### config.mk
export PLATFORM = asap7
export DESIGN_NAME = axis_lrelu_config_framer
export DESIGN_NICKNAME = d
export VERILOG_FILES = /design/src/rtl/axis_lrelu_config_framer_pkg.sv /design/src/rtl/axis_lrelu_config_framer_pipe_reg.sv /design/src/rtl/axis_lrelu_config_framer.sv
export SDC_FILE = /design/constraint.sdc
export NUM_CORES = 1
export LEC_CHECK = 0
export ABC_AREA = 1
export BUFFER_PORTS_ARGS = -buffer_cell BUFx2_ASAP7_75t_R
export CORE_AREA = 2.5 2.5 27.2 27.4
export CORNER = TC
export CTS_BUF_LIST = BUFx4_ASAP7_75t_R BUFx8_ASAP7_75t_R
export DETAILED_ROUTE_END_ITERATION = 10
export DIE_AREA = 0 0 29.7 29.9
export PLACE_DENSITY = 0.69
export SYNTH_ARGS = -nofsm -noshare
export SYNTH_HDL_FRONTEND = slang
export SYNTH_SLANG_ARGS = --single-unit
### constraint.sdc
# times in ps, capacitances in fF
create_clock -name aclk -period 323 [get_ports aclk]
set_input_delay 48.45 -clock aclk [delete_from_list [all_inputs] [get_ports aclk]]
set_output_delay 48.45 -clock aclk [all_outputs]
set_load 2 [all_outputs]
### src/rtl/axis_lrelu_config_framer_pkg.sv
// rtl/axis_lrelu_config_framer_pkg.sv - shared constants for the LReLU config framer
// Purpose : Holds the state encodings and the config-beat counts and tuser bit position.
//           The LReLU engine uses the same values, so both ends agree on the config framing.
// Ports   : none (package)
package axis_lrelu_config_framer_pkg;

   localparam logic [1:0] ST_IDLE   = 2'd0;
   localparam logic [1:0] ST_CONFIG = 2'd1;
   localparam logic [1:0] ST_DATA   = 2'd2;

   // Config beats per iteration: D1 + A2 + B6 (3x3) or D1 + A2 + B2 (1x1)
   localparam int LRELU_BEATS_CONFIG_3X3 = 9;
   localparam int LRELU_BEATS_CONFIG_1X1 = 5;
   localparam int LRELU_I_IS_1X1         = 2;

endpackage

### src/rtl/axis_lrelu_config_framer_pipe_reg.sv
// rtl/axis_lrelu_config_framer_pipe_reg.sv - single-stage valid/ready output register
// Purpose : Provides one registered AXI-Stream stage. The register loads whenever it is
//           empty or being drained. Its payload holds stable while it is stalled.
// Ports   : aclk/aresetn    clock, synchronous active-low reset
//           i_valid/i_data  upstream beat, accepted whenever o_en=1
//           o_en            stage can take a beat this cycle (!o_valid || i_ready)
//           o_valid/o_data  registered beat, i_ready downstream ready
module axis_pipe_reg #(
   parameter int WIDTH = 8
) (
   input  logic             aclk,
   input  logic             aresetn,
   input  logic             i_valid,
   input  logic [WIDTH-1:0] i_data,
   output logic             o_en,
   input  logic             i_ready,
   output logic             o_valid,
   output logic [WIDTH-1:0] o_data
);

   logic             r_valid;
   logic [WIDTH-1:0] r_data;

   assign o_en    = !r_valid || i_ready;
   assign o_valid = r_valid;
   assign o_data  = r_data;

   always_ff @(posedge aclk) begin
      if (!aresetn) begin
         r_valid <= 1'b0;
         r_data  <= '0;
      end else if (o_en) begin
         r_valid <= i_valid;
         if (i_valid) begin
            r_data <= i_data;
         end
      end
   end

endmodule

### src/rtl/axis_lrelu_config_framer.sv
// rtl/axis_lrelu_config_framer.sv - frames config + data beats for the LReLU engine stream
// Purpose : For each command (3x3 or 1x1), emits the exact number of config beats. The
//           tuser is_1x1 bit is set on these beats. It then forwards conv data beats up to
//           and including the data tlast.
// Ports   : aclk/aresetn  clock, synchronous active-low reset
//           s_cmd_*       iteration command (is_1x1 selects config length)
//           s_cfg_*       config payload from DMA
//           s_data_*      conv output data with keep/user/last
//           m_axis_*      registered output stream to the LReLU engine
//           err_cfg_len   sticky: DMA tlast disagreed with the expected config length
module axis_lrelu_config_framer
   import axis_lrelu_config_framer_pkg::*;
#(
   parameter int DATA_WIDTH       = 256,
   parameter int TUSER_WIDTH      = 8,
   parameter int I_IS_1X1         = LRELU_I_IS_1X1,
   parameter int BEATS_CONFIG_3X3 = LRELU_BEATS_CONFIG_3X3,
   parameter int BEATS_CONFIG_1X1 = LRELU_BEATS_CONFIG_1X1
) (
   input  logic                      aclk,
   input  logic                      aresetn,
   input  logic                      s_cmd_tvalid,
   output logic                      s_cmd_tready,
   input  logic                      s_cmd_is_1x1,
   input  logic                      s_cfg_tvalid,
   output logic                      s_cfg_tready,
   input  logic [DATA_WIDTH-1:0]     s_cfg_tdata,
   input  logic                      s_cfg_tlast,
   input  logic                      s_data_tvalid,
   output logic                      s_data_tready,
   input  logic [DATA_WIDTH-1:0]     s_data_tdata,
   input  logic [DATA_WIDTH/8-1:0]   s_data_tkeep,
   input  logic [TUSER_WIDTH-1:0]    s_data_tuser,
   input  logic                      s_data_tlast,
   output logic                      m_axis_tvalid,
   input  logic                      m_axis_tready,
   output logic [DATA_WIDTH-1:0]     m_axis_tdata,
   output logic [DATA_WIDTH/8-1:0]   m_axis_tkeep,
   output logic [TUSER_WIDTH-1:0]    m_axis_tuser,
   output logic                      m_axis_tlast,
   output logic                      err_cfg_len
);

   localparam int KEEP_W = DATA_WIDTH / 8;
   localparam int BEAT_W = DATA_WIDTH + KEEP_W + TUSER_WIDTH + 1;
   localparam int CNT_W  = $clog2(BEATS_CONFIG_3X3 > BEATS_CONFIG_1X1 ?
                                  BEATS_CONFIG_3X3 : BEATS_CONFIG_1X1);

   logic [1:0]             r_state;
   logic [CNT_W-1:0]       r_count;
   logic                   r_is_1x1;
   logic                   r_err;

   logic                   w_en;
   logic                   w_cmd_hs;
   logic                   w_cfg_hs;
   logic                   w_data_hs;
   logic                   w_cnt_zero;
   logic [TUSER_WIDTH-1:0] w_cfg_user;
   logic [BEAT_W-1:0]      w_beat;
   logic [BEAT_W-1:0]      w_m_beat;

   // Only the ready of the current state is raised, so early traffic on other inputs waits
   assign s_cmd_tready  = (r_state == ST_IDLE)   && w_en;
   assign s_cfg_tready  = (r_state == ST_CONFIG) && w_en;
   assign s_data_tready = (r_state == ST_DATA)   && w_en;

   assign w_cmd_hs   = s_cmd_tvalid  && s_cmd_tready;
   assign w_cfg_hs   = s_cfg_tvalid  && s_cfg_tready;
   assign w_data_hs  = s_data_tvalid && s_data_tready;
   assign w_cnt_zero = (r_count == '0);

   always_comb begin
      w_cfg_user           = '0;
      w_cfg_user[I_IS_1X1] = r_is_1x1;
      if (r_state == ST_CONFIG) begin
         // Config beats never carry tlast; the DMA's tlast is only checked, not forwarded
         w_beat = {s_cfg_tdata, {KEEP_W{1'b1}}, w_cfg_user, 1'b0};
      end else begin
         w_beat = {s_data_tdata, s_data_tkeep, s_data_tuser, s_data_tlast};
      end
   end

   always_ff @(posedge aclk) begin
      if (!aresetn) begin
         r_state  <= ST_IDLE;
         r_count  <= '0;
         r_is_1x1 <= 1'b0;
         r_err    <= 1'b0;
      end else begin
         case (r_state)
            ST_IDLE: begin
               if (w_cmd_hs) begin
                  r_is_1x1 <= s_cmd_is_1x1;
                  r_count  <= s_cmd_is_1x1 ? CNT_W'(BEATS_CONFIG_1X1 - 1)
                                           : CNT_W'(BEATS_CONFIG_3X3 - 1);
                  r_state  <= ST_CONFIG;
               end
            end
            ST_CONFIG: begin
               if (w_cfg_hs) begin
                  // Length is governed by the counter; tlast only raises the error flag
                  if (s_cfg_tlast != w_cnt_zero) begin
                     r_err <= 1'b1;
                  end
                  if (w_cnt_zero) begin
                     r_state <= ST_DATA;
                  end else begin
                     r_count <= r_count - 1'b1;
                  end
               end
            end
            ST_DATA: begin
               if (w_data_hs && s_data_tlast) begin
                  r_state <= ST_IDLE;
               end
            end
            default: r_state <= ST_IDLE;
         endcase
      end
   end

   assign err_cfg_len = r_err;

   axis_pipe_reg #(
      .WIDTH (BEAT_W)
   ) u_out_reg (
      .aclk    (aclk),
      .aresetn (aresetn),
      .i_valid (w_cfg_hs || w_data_hs),
      .i_data  (w_beat),
      .o_en    (w_en),
      .i_ready (m_axis_tready),
      .o_valid (m_axis_tvalid),
      .o_data  (w_m_beat)
   );

   assign {m_axis_tdata, m_axis_tkeep, m_axis_tuser, m_axis_tlast} = w_m_beat;

endmodule

# --- Word level (Yosys, flattened, before mapping) ---
# Index checks and enable logic that the tools add are counted.
word_totals:
  out_inout_bits: 302
  regBits: 306
  wordCells: 44
  inputBits: 561
classes:
  eq_ne: 8
  mux: 11
  addsub: 1
  n_reduce_logical: 18
op_table:
  columns: ["op", "n"]
  rows:
  - ["$mux 297", 1]
  - ["$mux 4", 4]
  - ["$mux 2", 4]
  - ["$ne 2x2->1 const B", 4]
  - ["$pmux 4 s2", 1]
  - ["$reduce_and 4->1", 2]
  - ["$logic_and 1x1->1", 7]
  - ["$pmux 2 s3", 1]
  - ["$logic_not 4->1", 1]
  - ["$reduce_and 2->1", 2]
  - ["$sub 4x1->4 const B", 1]
  - ["$reduce_and 3->1", 1]
  - ["$eq 2x1->1 const B", 1]
  - ["$eq 2x2->1 const B", 1]
  - ["$logic_not 2->1", 1]
  - ["$logic_or 1x1->1", 2]
  - ["$ne 2x1->1 const B", 1]
  - ["$reduce_bool 2->1", 1]
  - ["$logic_not 1->1", 1]
  - ["$ne 1x1->1", 1]

# --- Logic depth before layout (Yosys ltp) ---
# Gate-level depths: netlist of the first run.
depth:
  depth_word: 7
  ltp_mapped: 10
  ltp_nobuf: 8

# --- Hierarchy ---
# Synthesis of the first run repeated with hierarchy kept, for this count alone.
hier_totals:
  hier_cells: 2311
  hier_area_um2: 282.298
modules_own_cells:
  columns: ["module", "area_each_um2", "cells_each", "instances", "seq_area_each_um2"]
  rows:
  - ["axis_pipe_reg", 217.796, 1591, 1, 86.897]
  - ["axis_lrelu_config_framer", 64.502, 720, 1, 2.333]

# --- Least setup slack after synthesis of the first run ---
# Ideal clock, no wire load.
synth_timing:
  path_kind: "register to register"
  from: "register u_out_reg.r_valid, in the netlist u_out_reg.o_valid"
  to: "register u_out_reg.r_data[225], in the netlist u_out_reg.o_data[225]"
  path_stages_with_launch: 11
  arrival_time_ps: 266.6
  setup_slack_ps: 34.9
  t_required_ps: 301.5
  cell_sequence: "DFFHQNx1 -> NOR2x2 -> INVx1 -> AND3x1 -> BUFx4f -> INVx4 -> NAND2x2 -> BUFx4f -> BUFx4f -> NAND2x1 -> AOI21x1"
synth_via:
  elab_chain_cells: 6
synth_lines:
  columns: ["element", "line_no", "rtl"]
  rows:
  - ["start: declaration", "axis_lrelu_config_framer_pipe_reg.sv:21", "logic r_valid;"]
  - ["start signal: assignment", "axis_lrelu_config_framer_pipe_reg.sv:33", "r_valid <= i_valid;"]
  - ["$logic_not 1->1 (*)", "axis_lrelu_config_framer_pipe_reg.sv:24", "assign o_en = !r_valid || i_ready;"]
  - ["$logic_or 1x1->1 (*)", "axis_lrelu_config_framer_pipe_reg.sv:24", null]
  - ["$logic_and 1x1->1 (on tied branches)", "axis_lrelu_config_framer.sv:65, axis_lrelu_config_framer.sv:66", null]
  - ["$logic_and 1x1->1 (on tied branches)", "axis_lrelu_config_framer.sv:69, axis_lrelu_config_framer.sv:70", null]
  - ["$logic_or 1x1->1", "axis_lrelu_config_framer.sv:130", ".i_valid (w_cfg_hs || w_data_hs),"]
  - ["$reduce_and 2->1 (no source line) (*)", null, null]
  - ["end signal: assignment", "axis_lrelu_config_framer_pipe_reg.sv:35", "r_data <= i_data;"]
  - ["end: declaration", "axis_lrelu_config_framer_pipe_reg.sv:22", "logic [WIDTH-1:0] r_data;"]
# Every way passes the cells marked *; elsewhere a longest branch is shown, timed or not.
# A chain may end at the register's enable or synchronous reset.

# --- Final worst setup path of the first run ---
layout_timing:
  from: "register r_state[0]"
  to: "register u_out_reg.r_data[134], in the netlist u_out_reg.o_data[134]"
layout_via:
  elab_chain_cells: 5
layout_lines:
  columns: ["element", "line_no", "rtl"]
  rows:
  - ["start: declaration", "axis_lrelu_config_framer.sv:49", "logic [1:0] r_state;"]
  - ["start signal: assignment", "axis_lrelu_config_framer.sv:86", "r_state <= ST_IDLE;"]
  - ["start signal: assignment", "axis_lrelu_config_framer.sv:97", "r_state <= ST_CONFIG;"]
  - ["start signal: assignment", "axis_lrelu_config_framer.sv:107", "r_state <= ST_DATA;"]
  - ["$eq 2x1->1 / $eq 2x2->1 (equally long branches)", "axis_lrelu_config_framer.sv:65, axis_lrelu_config_framer.sv:76, axis_lrelu_config_framer.sv:66", null]
  - ["$logic_and 1x1->1 (on tied branches)", "axis_lrelu_config_framer.sv:65, axis_lrelu_config_framer.sv:66", null]
  - ["$logic_and 1x1->1 (on tied branches)", "axis_lrelu_config_framer.sv:69, axis_lrelu_config_framer.sv:70", null]
  - ["$logic_or 1x1->1", "axis_lrelu_config_framer.sv:130", null]
  - ["$reduce_and 2->1 (no source line)", null, null]
# Several ways; a longest one is shown, not always the timed one.

==> flow_summary.json, run 1 <==
{
  "outcome": "finished, violations left",
  "violations": "setup timing",
  "cts_buffers": 39,
  "hold_depth": 3,
  "clk_path_buf_depth": 3,
  "final_cell_mix": "BUFx2 (874), INVx1 (310), DFFHQNx1 (305), OR3x1 (297), NAND2x1 (278)",
  "setup-tns-final_ps": -75.9,
  "place_ws_ps": 5.01,
  "die_area_um2": 888,
  "synthesis.instances": 2296,
  "synth-seq-cells": 306,
  "drc": 0,
  "leakagePower_nw": 319,
  "rsz0062_at_grt": "yes",
  "worst_slack_ps": -5.78,
  "vias": 23900,
  "syn-num-nets": 2857,
  "routed_wl_um": 9930,
  "m2_usage": 0.233,
  "layout_commonest_cell": "BUFx2",
  "n_antenna_cell": 0,
  "hold_viol": 0,
  "slew_viol_final": 0,
  "gp_congestion": 0.614,
  "dr.pass1.iters": 4,
  "fin_crit_sh": 1.02,
  "nets": 3633,
  "busiest_layer": "M2",
  "cp-end-kind": "register",
  "rows": 91,
  "r2r_cells": 6,
  "worstMarginPinSlew_ps": 279,
  "syn_area_per_cell_um2": 0.112,
  "drtIter0Drc": 549,
  "via_per_inst": 7.30,
  "ys_warn_count": 1,
  "grt_overflow": 0,
  "crit_family": "simple AND/OR/NAND/NOR gates",
  "hold_start": "s_data_tkeep[8]",
  "slowest_stage": "DFFHQNx1",
  "crit_arrival_ps": 394,
  "cts_root_buffer": "BUFx8",
  "grt_pass1_vias": 22100,
  "gr-usage-m3": 0.223,
  "r2r-end": "u_out_reg.o_data[134]$_SDFFE_PN0P_",
  "powerDensity_nw_per_um2": 16800,
  "max_cap_violations": 0,
  "syn_area_um2": 257,
  "r2r_slack_ps": -6,
  "h-tree-depth": 2,
  "drive_gt1_frac": 0.355,
  "cp.required_ps": 388,
  "start_kind": "register",
  "place_hpwl_um": 7950,
  "clock-sinks": 306,
  "synth.distinct_cells": 22,
  "grt_pass1_wl_um": 13800,
  "crit_start": "r_state[0]$_SDFFE_PN0P_",
  "grt_usage": 0.126,
  "max_freq_mhz": 3040,
  "use_m4": 0.0947,
  "peakVddDrop_mv": 5.19,
  "crit_chain": "INVx5, BUFx10, AND3x1, AO21x1, NAND2x1, AOI21x1",
  "area_growth_pct": 28.9,
  "design.core.area_um2": 605,
  "crit_buf_inv": 2,
  "io_buffer_count": 862,
  "avgRoutedWirePerCell_um": 3.03,
  "clk_latency_ps": 83,
  "start_util": 0.425,
  "hold_path_class": "input pin to register",
  "max-slew-margin-rel": 0.129,
  "layout_min_cycle_time_ps": 329,
  "min_to": "u_out_reg.o_data[17]$_SDFFE_PN0P_",
  "antenna_left": 0,
  "fin_skew_ps": 4.73,
  "ios": 863,
  "setup_violations": 22,
  "tritoncts": "done",
  "grt_max_degree": 117,
  "crit_type": "register to register",
  "slowest_delay_ps": 68,
  "cp_max_fo": 116,
  "die_y_um": 29.9,
  "timing.rr.start": "r_state[0]$_SDFFE_PN0P_",
  "ys_seq_area_frac": 0.347,
  "clkTransAtPathRegs_ps": 16,
  "die_w_um": 29.7
}
[Yosys cell counts (all sizes together)]
cell | n | area, um^2
OAI21 | 8 | 0.933
INV | 315 | 13.9
OR3 | 297 | 26.0
OA21 | 34 | 3.47
XOR2 | 3 | 0.481
AO21 | 258 | 22.6
AND3 | 258 | 22.6
NAND2 | 281 | 24.7
BUF | 216 | 17.3
NOR2 | 11 | 1.08
AOI21 | 274 | 32.0
NAND3 | 1 | 0.160
AND2 | 34 | 2.97
DFFHQN | 306 | 89.2
[cells by family after synthesis]
family	count (synthesis)	share of synthesized area
AO/OA/AOI/OAI	574	0.229
flip-flops	306	0.347
buffers and inverters	531	0.121
XOR/XNOR	3	0.00187
AND/OR/NAND/NOR	882	0.301
[routing by layer]
layer  routed length, um  vias to the layer above
M7                     0                        -
M6                     0                        0
M5                  1060                        2
M4                  1760                      644
M3                  4100                     2032
M2                  3010                    12200
M1                     -                     9061
[how the worst max path moves through the flow]
stage / to / slack [ps] / cells past startpoint
after floorplan: u_out_reg.o_data[225]$_SDFFE_PN0P_ / 35 / 10
after global placement: u_out_reg.o_data[49]$_SDFFE_PN0P_ / 8 / 7
after detailed placement: u_out_reg.o_data[204]$_SDFFE_PN0P_ / 5 / 7
after CTS: s_cmd_tready / 3 / 4
after global routing: u_out_reg.o_data[83]$_SDFFE_PN0P_ / -9 / 8
final: u_out_reg.o_data[134]$_SDFFE_PN0P_ / -6 / 6
[repair_timing]
item	4_1_cts	5_1_grt
gates cloned	0	4
endpoints found under the setup margin	1	188
hold buffers	9	4
endpoints found under the hold margin	10	4
pin swaps	0	8
setup buffers	1	6
resized for setup	0	43
[registers in the layout, summed over array words and instances, names as in the netlist]
signal             count
err_cfg_len            1
u_out_reg.o_data     297
r_count                4
r_is_1x1               1
u_out_reg.o_valid      1
r_state                2
[final cells by class]
class | count | area (um^2)
Fill cell | 3300 | 273
Multi-Input combinational cell | 1459 | 137
Sequential cell | 306 | 89.3
Timing Repair Buffer | 951 | 75.7
Inverter | 315 | 14.0
Clock buffer | 60 | 9.70
Tap cell | 182 | 5.31
Clock inverter | 5 | 0.598
[metrics by stage]
| stage | utilization | area, um^2 | power [W] | hold slack [ps] | instances |
|---|---|---|---|---|---|
| 2_1_floorplan | - | 257 | 0.00390 | 52.0 | 2296 |
| 3_3_place_gp | 0.524 | 317 | 0.00451 | 53.6 | 3190 |
| 3_5_place_dp | 0.524 | 317 | 0.00453 | 53.7 | 3190 |
| 4_1_cts | 0.542 | 328 | 0.00551 | 0.0764 | 3265 |
| 5_1_grt | 0.548 | 332 | 0.00575 | 0.0667 | 3278 |
| 6_report | 0.548 | 332 | 0.00557 | 6.84 | 3278 |
[worst reg2reg max path, stage by stage, from the launching register on]
cell	delay (ps)
DFFHQNx1	68
INVx5	18
BUFx10	34
AND3x1	144
AO21x1	22
NAND2x1	13
AOI21x1	13
[where the power goes]
part | switching (W) | total [W] | leakage (nW) | internal [W]
registers | 0.000124 | 0.00168 | 67.8 | 0.00156
logic | 0.00164 | 0.00290 | 238 | 0.00126
clock network | 0.000411 | 0.000988 | 13.4 | 0.000577
total | 0.00218 | 0.00557 | 319 | 0.00339
Note: power is estimated with default switching activity, not from simulation.
==> run 2: changes to the inputs <==
--- a/config.mk
+++ b/config.mk
@@ -8,10 +8,11 @@
 export ABC_AREA = 1
 export BUFFER_PORTS_ARGS = -buffer_cell BUFx2_ASAP7_75t_R
-export CORE_AREA = 2.5 2.5 27.2 27.4
+export CORE_ASPECT_RATIO = 1.5
+export CORE_MARGIN = 2.5
+export CORE_UTILIZATION = 29
 export CORNER = TC
 export CTS_BUF_LIST = BUFx4_ASAP7_75t_R BUFx8_ASAP7_75t_R
 export DETAILED_ROUTE_END_ITERATION = 10
-export DIE_AREA = 0 0 29.7 29.9
-export PLACE_DENSITY = 0.69
+export PLACE_DENSITY = 0.51
 export SYNTH_ARGS = -nofsm -noshare
 export SYNTH_HDL_FRONTEND = slang
==> constraint.sdc (replaced) <==
# times in ps, capacitances in fF
create_clock -name aclk -period 323 [get_ports aclk]
set_input_delay 32.3 -clock aclk [delete_from_list [all_inputs] [get_ports aclk]]
set_output_delay 32.3 -clock aclk [all_outputs]
set_load 2 [all_outputs]
==> flow_summary.json, run 2 (synthesis results as in run 1) <==
{
  "peakVddDrop_mv": 3.93,
  "clk_latency_ps": 86,
  "ios": 863,
  "dr.pass1.iters": 4,
  "grt_overflow": 0,
  "layout_commonest_cell": "BUFx2",
  "total_power_w": 0.00580,
  "fin_crit_sh": 1.02,
  "hold_path_class": "input pin to register",
  "powerDensity_nw_per_um2": 15700,
  "setup_violations": 4,
  "cts_root_buffer": "BUFx8",
  "grt_usage": 0.100,
  "outcome": "finished, violations left",
  "max_freq_mhz": 3050,
  "tritoncts": "done",
  "hold_viol": 0,
  "cp.required_ps": 390,
  "cp_max_fo": 87,
  "final_cell_mix": "BUFx2 (1,381), INVx1 (310), DFFHQNx1 (304), OR3x1 (297), NAND2x1 (278)",
  "cp-end-kind": "register",
  "layout_min_cycle_time_ps": 328,
  "r2r_slack_ps": -5,
  "clk_path_buf_depth": 3,
  "antenna_left": 0,
  "gp_congestion": 0.592,
  "start_kind": "register",
  "start_util": 0.293,
  "rsz0062_at_grt": "no",
  "h-tree-depth": 2,
  "routed_wl_um": 10800,
  "crit_type": "register to register",
  "area_growth_pct": 43.9,
  "crit_arrival_ps": 395,
  "design.core.area_um2": 877,
  "setup-tns-final_ps": -15.0,
  "leakagePower_nw": 353,
  "max_cap_violations": 0,
  "die_w_um": 29.3,
  "place_hpwl_um": 8360,
  "die_y_um": 41.5,
  "rows": 134,
  "grt_pass1_wl_um": 15100,
  "fin_skew_ps": 6.16,
  "clock-sinks": 306,
  "hold_depth": 5,
  "drtIter0Drc": 493,
  "vias": 25900,
  "slew_viol_final": 0,
  "worstMarginPinSlew_ps": 231,
  "cts_buffers": 38,
  "fillers": 4520,
  "r2r_cells": 7,
  "via_per_inst": 6.67,
  "grt_pass1_vias": 24100,
  "die_area_um2": 1220,
  "grt_max_degree": 126,
  "clkTransAtPathRegs_ps": 16,
  "largest_reg_flops": 297,
  "io_buffer_count": 862,
  "violations": "setup timing",
  "drc": 0,
  "avgRoutedWirePerCell_um": 2.78,
  "nets": 4146,
  "drive_gt1_frac": 0.447,
  "max-slew-margin-rel": 0.278,
  "n_antenna_cell": 0,
  "worst_slack_ps": -5.18
}
## run 2: cell count changes in the layout (fill, tap and decap cells not counted), sizes merged
cell | before | now
BUF | 1011 | 1522
INV | 319 | 322
CKINVDC | 1 | 0
## run 2: final timing paths
kind	start	end
worst max-delay path	r_state[0]$_SDFFE_PN0P_	u_out_reg.o_data[142]$_SDFFE_PN0P_
worst min-delay path	s_cfg_tdata[12]	u_out_reg.o_data[53]$_SDFFE_PN0P_
worst max register to register	r_state[0]$_SDFFE_PN0P_	u_out_reg.o_data[142]$_SDFFE_PN0P_
worst min register to register	err_cfg_len$_SDFFE_PN0P_	err_cfg_len$_SDFFE_PN0P_
## run 2: metal layers
| layer | vias up | track usage | wire length [um] |
|---|---|---|---|
| M7 | - | 0 | 0 |
| M6 | 0 | 0 | 0 |
| M5 | 0 | 0.0352 | 617 |
| M4 | 358 | 0.0834 | 1990 |
| M3 | 1959 | 0.169 | 4240 |
| M2 | 13500 | 0.210 | 3930 |
| M1 | 10100 | - | - |
## run 2: metrics by stage
stage	setup WS (ps)	hold slack, ps	instances	area, um^2	utilization
after floorplan	34.9	42.3	2296	257	-
after global placement	7.83	54.0	3281	320	0.365
after detailed placement	4.17	54.2	3281	320	0.365
after CTS	1.03	0.00235	3866	368	0.419
after global routing	1.79	1.63	3877	370	0.422
final	-5.18	7.84	3877	370	0.422
## run 2: power by group
group	switching, W	internal (W)
Clock	0.000421	0.000552
Sequential	0.000121	0.00156
Combinational	0.00170	0.00144
Total	0.00224	0.00356
## run 2: timing repair
action | 4_1_cts | 5_1_grt
hold buffers | 520 | 0
resized for setup | 3 | 15
gates cloned | 0 | 2
endpoints found under the hold margin | 303 | 0
endpoints found under the setup margin | 3 | 109
pin swaps | 1 | 5
setup buffers | 1 | 8
## run 2: cell type report
type / count / area, um^2 / share of cell area
tap: 268 / 7.81 / 0.0211
inverter: 315 / 14.0 / 0.0379
clock inverter: 7 / 0.496 / 0.00134
clock buffer: 57 / 9.24 / 0.0250
timing repair buffer: 1465 / 112 / 0.304
multi-input combinational: 1459 / 137 / 0.370
sequential: 306 / 89.3 / 0.241
## run 2: critical path: stages, from the launching register on
cell and delay, ps:
DFFHQNx2 74, INVx6 19, BUFx10 29, AND3x1 52, AO21x1 18, BUFx2 20, NAND2x1 10, AOI21x1 13
==> run 3: changes to the inputs <==
Settings changed: PLACE_DENSITY 0.51 to default, PLACE_DENSITY_LB_ADDON from default to 0.12, SYNTH_HIERARCHICAL from default to 1, SYNTH_MINIMUM_KEEP_SIZE from default to 0.
Clock period 323 ps to 290 ps, I/O delays scaled along.
==> flow_summary.json, run 3 <==
{
  "outcome": "finished, violations left",
  "violations": "setup timing",
  "vias": 25900,
  "n_antenna_cell": 0,
  "synth_most_common_cell": "INVx1",
  "clk_path_buf_depth": 3,
  "syn_area_um2": 282,
  "fin_skew_ps": 5.68,
  "synthesis.instances": 2311,
  "syn-num-nets": 2872,
  "grt_pass1_vias": 25000,
  "final_cell_mix": "BUFx2 (1,564), INVx1 (309), DFFHQNx1 (305), OAI21x1 (302), AO21x1 (291)",
  "cts_root_buffer": "BUFx8",
  "hold_viol": 0,
  "r2r-end": "u_out_reg/o_data[217]$_SDFFE_PN0P_",
  "worstMarginPinSlew_ps": 135,
  "synth-seq-cells": 306,
  "nets": 4409,
  "leakagePower_nw": 391,
  "start_util": 0.294,
  "r2r_slack_ps": -32,
  "synth_top_area_share": 0.316,
  "max_cap_violations": 0,
  "clkTransAtPathRegs_ps": 15,
  "finalNonFillerCells": 4224,
  "via_per_inst": 6.13,
  "r2r_cells": 9,
  "syn_area_per_cell_um2": 0.122,
  "crit_end": "u_out_reg/o_data[217]$_SDFFE_PN0P_",
  "max-slew-margin-rel": 0.577,
  "drive_gt1_frac": 0.604,
  "timing.rr.start": "r_state[1]$_SDFFE_PN0P_",
  "hold_depth": 5,
  "ys_async_sr_fraction": 0,
  "io_buffer_count": 862,
  "area_growth_pct": 47.8,
  "cp-end-kind": "register",
  "max_freq_mhz": 3100,
  "design.core.area_um2": 961,
  "rows": 140,
  "worst_slack_ps": -32.2,
  "die_y_um": 43.2,
  "avgRoutedWirePerCell_um": 2.56,
  "routed_wl_um": 10800,
  "setup_violations": 300,
  "regArea_um2": 89.3,
  "start_kind": "register",
  "slew_viol_final": 0,
  "crit_arrival_ps": 395,
  "netlist_top_cells_count": "INVx1 (311), AND2x2 (309), DFFHQNx1 (306), OAI21x1 (302), AO21x1 (291)",
  "ys.flop_type": "DFFHQNx1",
  "final_cell_area_um2": 417,
  "yosys.area.top_type": "DFFHQNx1",
  "grt_pass1_wl_um": 15000,
  "grt_overflow": 0,
  "rsz0062_at_grt": "yes",
  "ios": 863,
  "dp.cells": 3412,
  "tritoncts": "done",
  "fin_crit_sh": 1.11,
  "layout_commonest_cell": "BUFx2",
  "die_w_um": 30.5,
  "whs_ps": 6.30,
  "multi_input_area_um2": 158,
  "crit_type": "register to register",
  "placed_area_um2": 346,
  "crit_start": "r_state[1]$_SDFFE_PN0P_",
  "gp_congestion": 0.567,
  "hold_path_class": "input pin to register",
  "drtIter0Drc": 396,
  "peakVddDrop_mv": 5.37,
  "synth.area.top_cells": "DFFHQNx1 (32%), NOR2x2 (14%), OAI21x1 (12%)",
  "place_hpwl_um": 8360,
  "largest_reg_flops": 297,
  "dr.pass1.iters": 6,
  "h-tree-depth": 2,
  "synth.distinct_cells": 26,
  "drc": 0,
  "cp_max_fo": 46,
  "clk_latency_ps": 86,
  "place_ws_ps": -21.7,
  "ys_warn_count": 33,
  "cp.required_ps": 363,
  "layout_min_cycle_time_ps": 322,
  "total_power_w": 0.00827,
  "antenna_left": 0,
  "die_area_um2": 1320,
  "grt_usage": 0.0920,
  "grt_max_degree": 75,
  "cts_buffers": 40,
  "powerDensity_nw_per_um2": 19800,
  "fillers": 4822,
  "clock-sinks": 306,
  "ys_seq_area_frac": 0.316
}
[run 3: worst max-delay path, stage by stage, from the launching register on]
cell and delay [ps]:
DFFHQNx3 76, INVx5 15, NOR2x2 12, AND3x1 29
AO21x1 20, OAI21x1 23, BUFx6f 32, BUFx24 34
AND2x2 37, NOR2x2 10
[run 3: where the power goes]
group	internal [W]	switching (W)
combinational	0.00242	0.00257
sequential	0.00195	0.000201
clock	0.000667	0.000467
[run 3: kinds of logic (layout without fill, tap and decap cells)]
logic type | count (synthesis) | after routing | share of synthesized area
XOR/XNOR | 2 | 2 | 0.00114
AO/OA/AOI/OAI | 606 | 606 | 0.221
AND/OR/NAND/NOR | 891 | 891 | 0.332
buffers and inverters | 506 | 2068 | 0.131
flip-flops | 306 | 306 | 0.316
[run 3: worst min-delay path by stage]
stage,from,endpoint
after floorplan,aresetn,r_count[0]$_SDFFE_PN0P_
after global placement,err_cfg_len$_SDFFE_PN0P_,err_cfg_len$_SDFFE_PN0P_
after detailed placement,err_cfg_len$_SDFFE_PN0P_,err_cfg_len$_SDFFE_PN0P_
after CTS,s_cfg_tdata[253],u_out_reg/o_data[294]$_SDFFE_PN0P_
after global routing,s_cfg_tdata[133],u_out_reg/o_data[174]$_SDFFE_PN0P_
final,s_cfg_tdata[121],u_out_reg/o_data[162]$_SDFFE_PN0P_
[run 3: timing repair]
item                       in CTS  in global routing
hold endpoints to repair      303                  7
setup buffers                   5                 16
hold buffers                  698                  7
setup endpoints to repair     277                301
cloned                          1                 18
resized for setup              35                 67
pin swaps                       4                  8
[run 3: stage by stage]
step	setup TNS (ps)	utilization
2_1_floorplan	-945	-
3_3_place_gp	-2096	0.359
3_5_place_dp	-3494	0.359
4_1_cts	-4485	0.426
5_1_grt	-10162	0.434
6_report	-6987	0.434
[run 3: layer usage]
metal / wire (um) / up-vias / global-route usage
M6: 0 / 0 / 0
M5: 677 / 0 / 0.0344
M1: - / 10400 / -
M7: 0 / - / 0
M3: 4350 / 1873 / 0.160
M2: 4030 / 13200 / 0.192
M4: 1740 / 425 / 0.0691
[run 3: area by class of cell]
type                            instances  share of cell area
Timing Repair inverter                  1            0.000210
Timing Repair Buffer                 1687               0.325
Inverter                              313              0.0334
Multi-Input combinational cell       1499               0.378
Tap cell                              351              0.0245
Clock inverter                          4            0.000559
Clock buffer                           63              0.0243
Sequential cell                       306               0.214
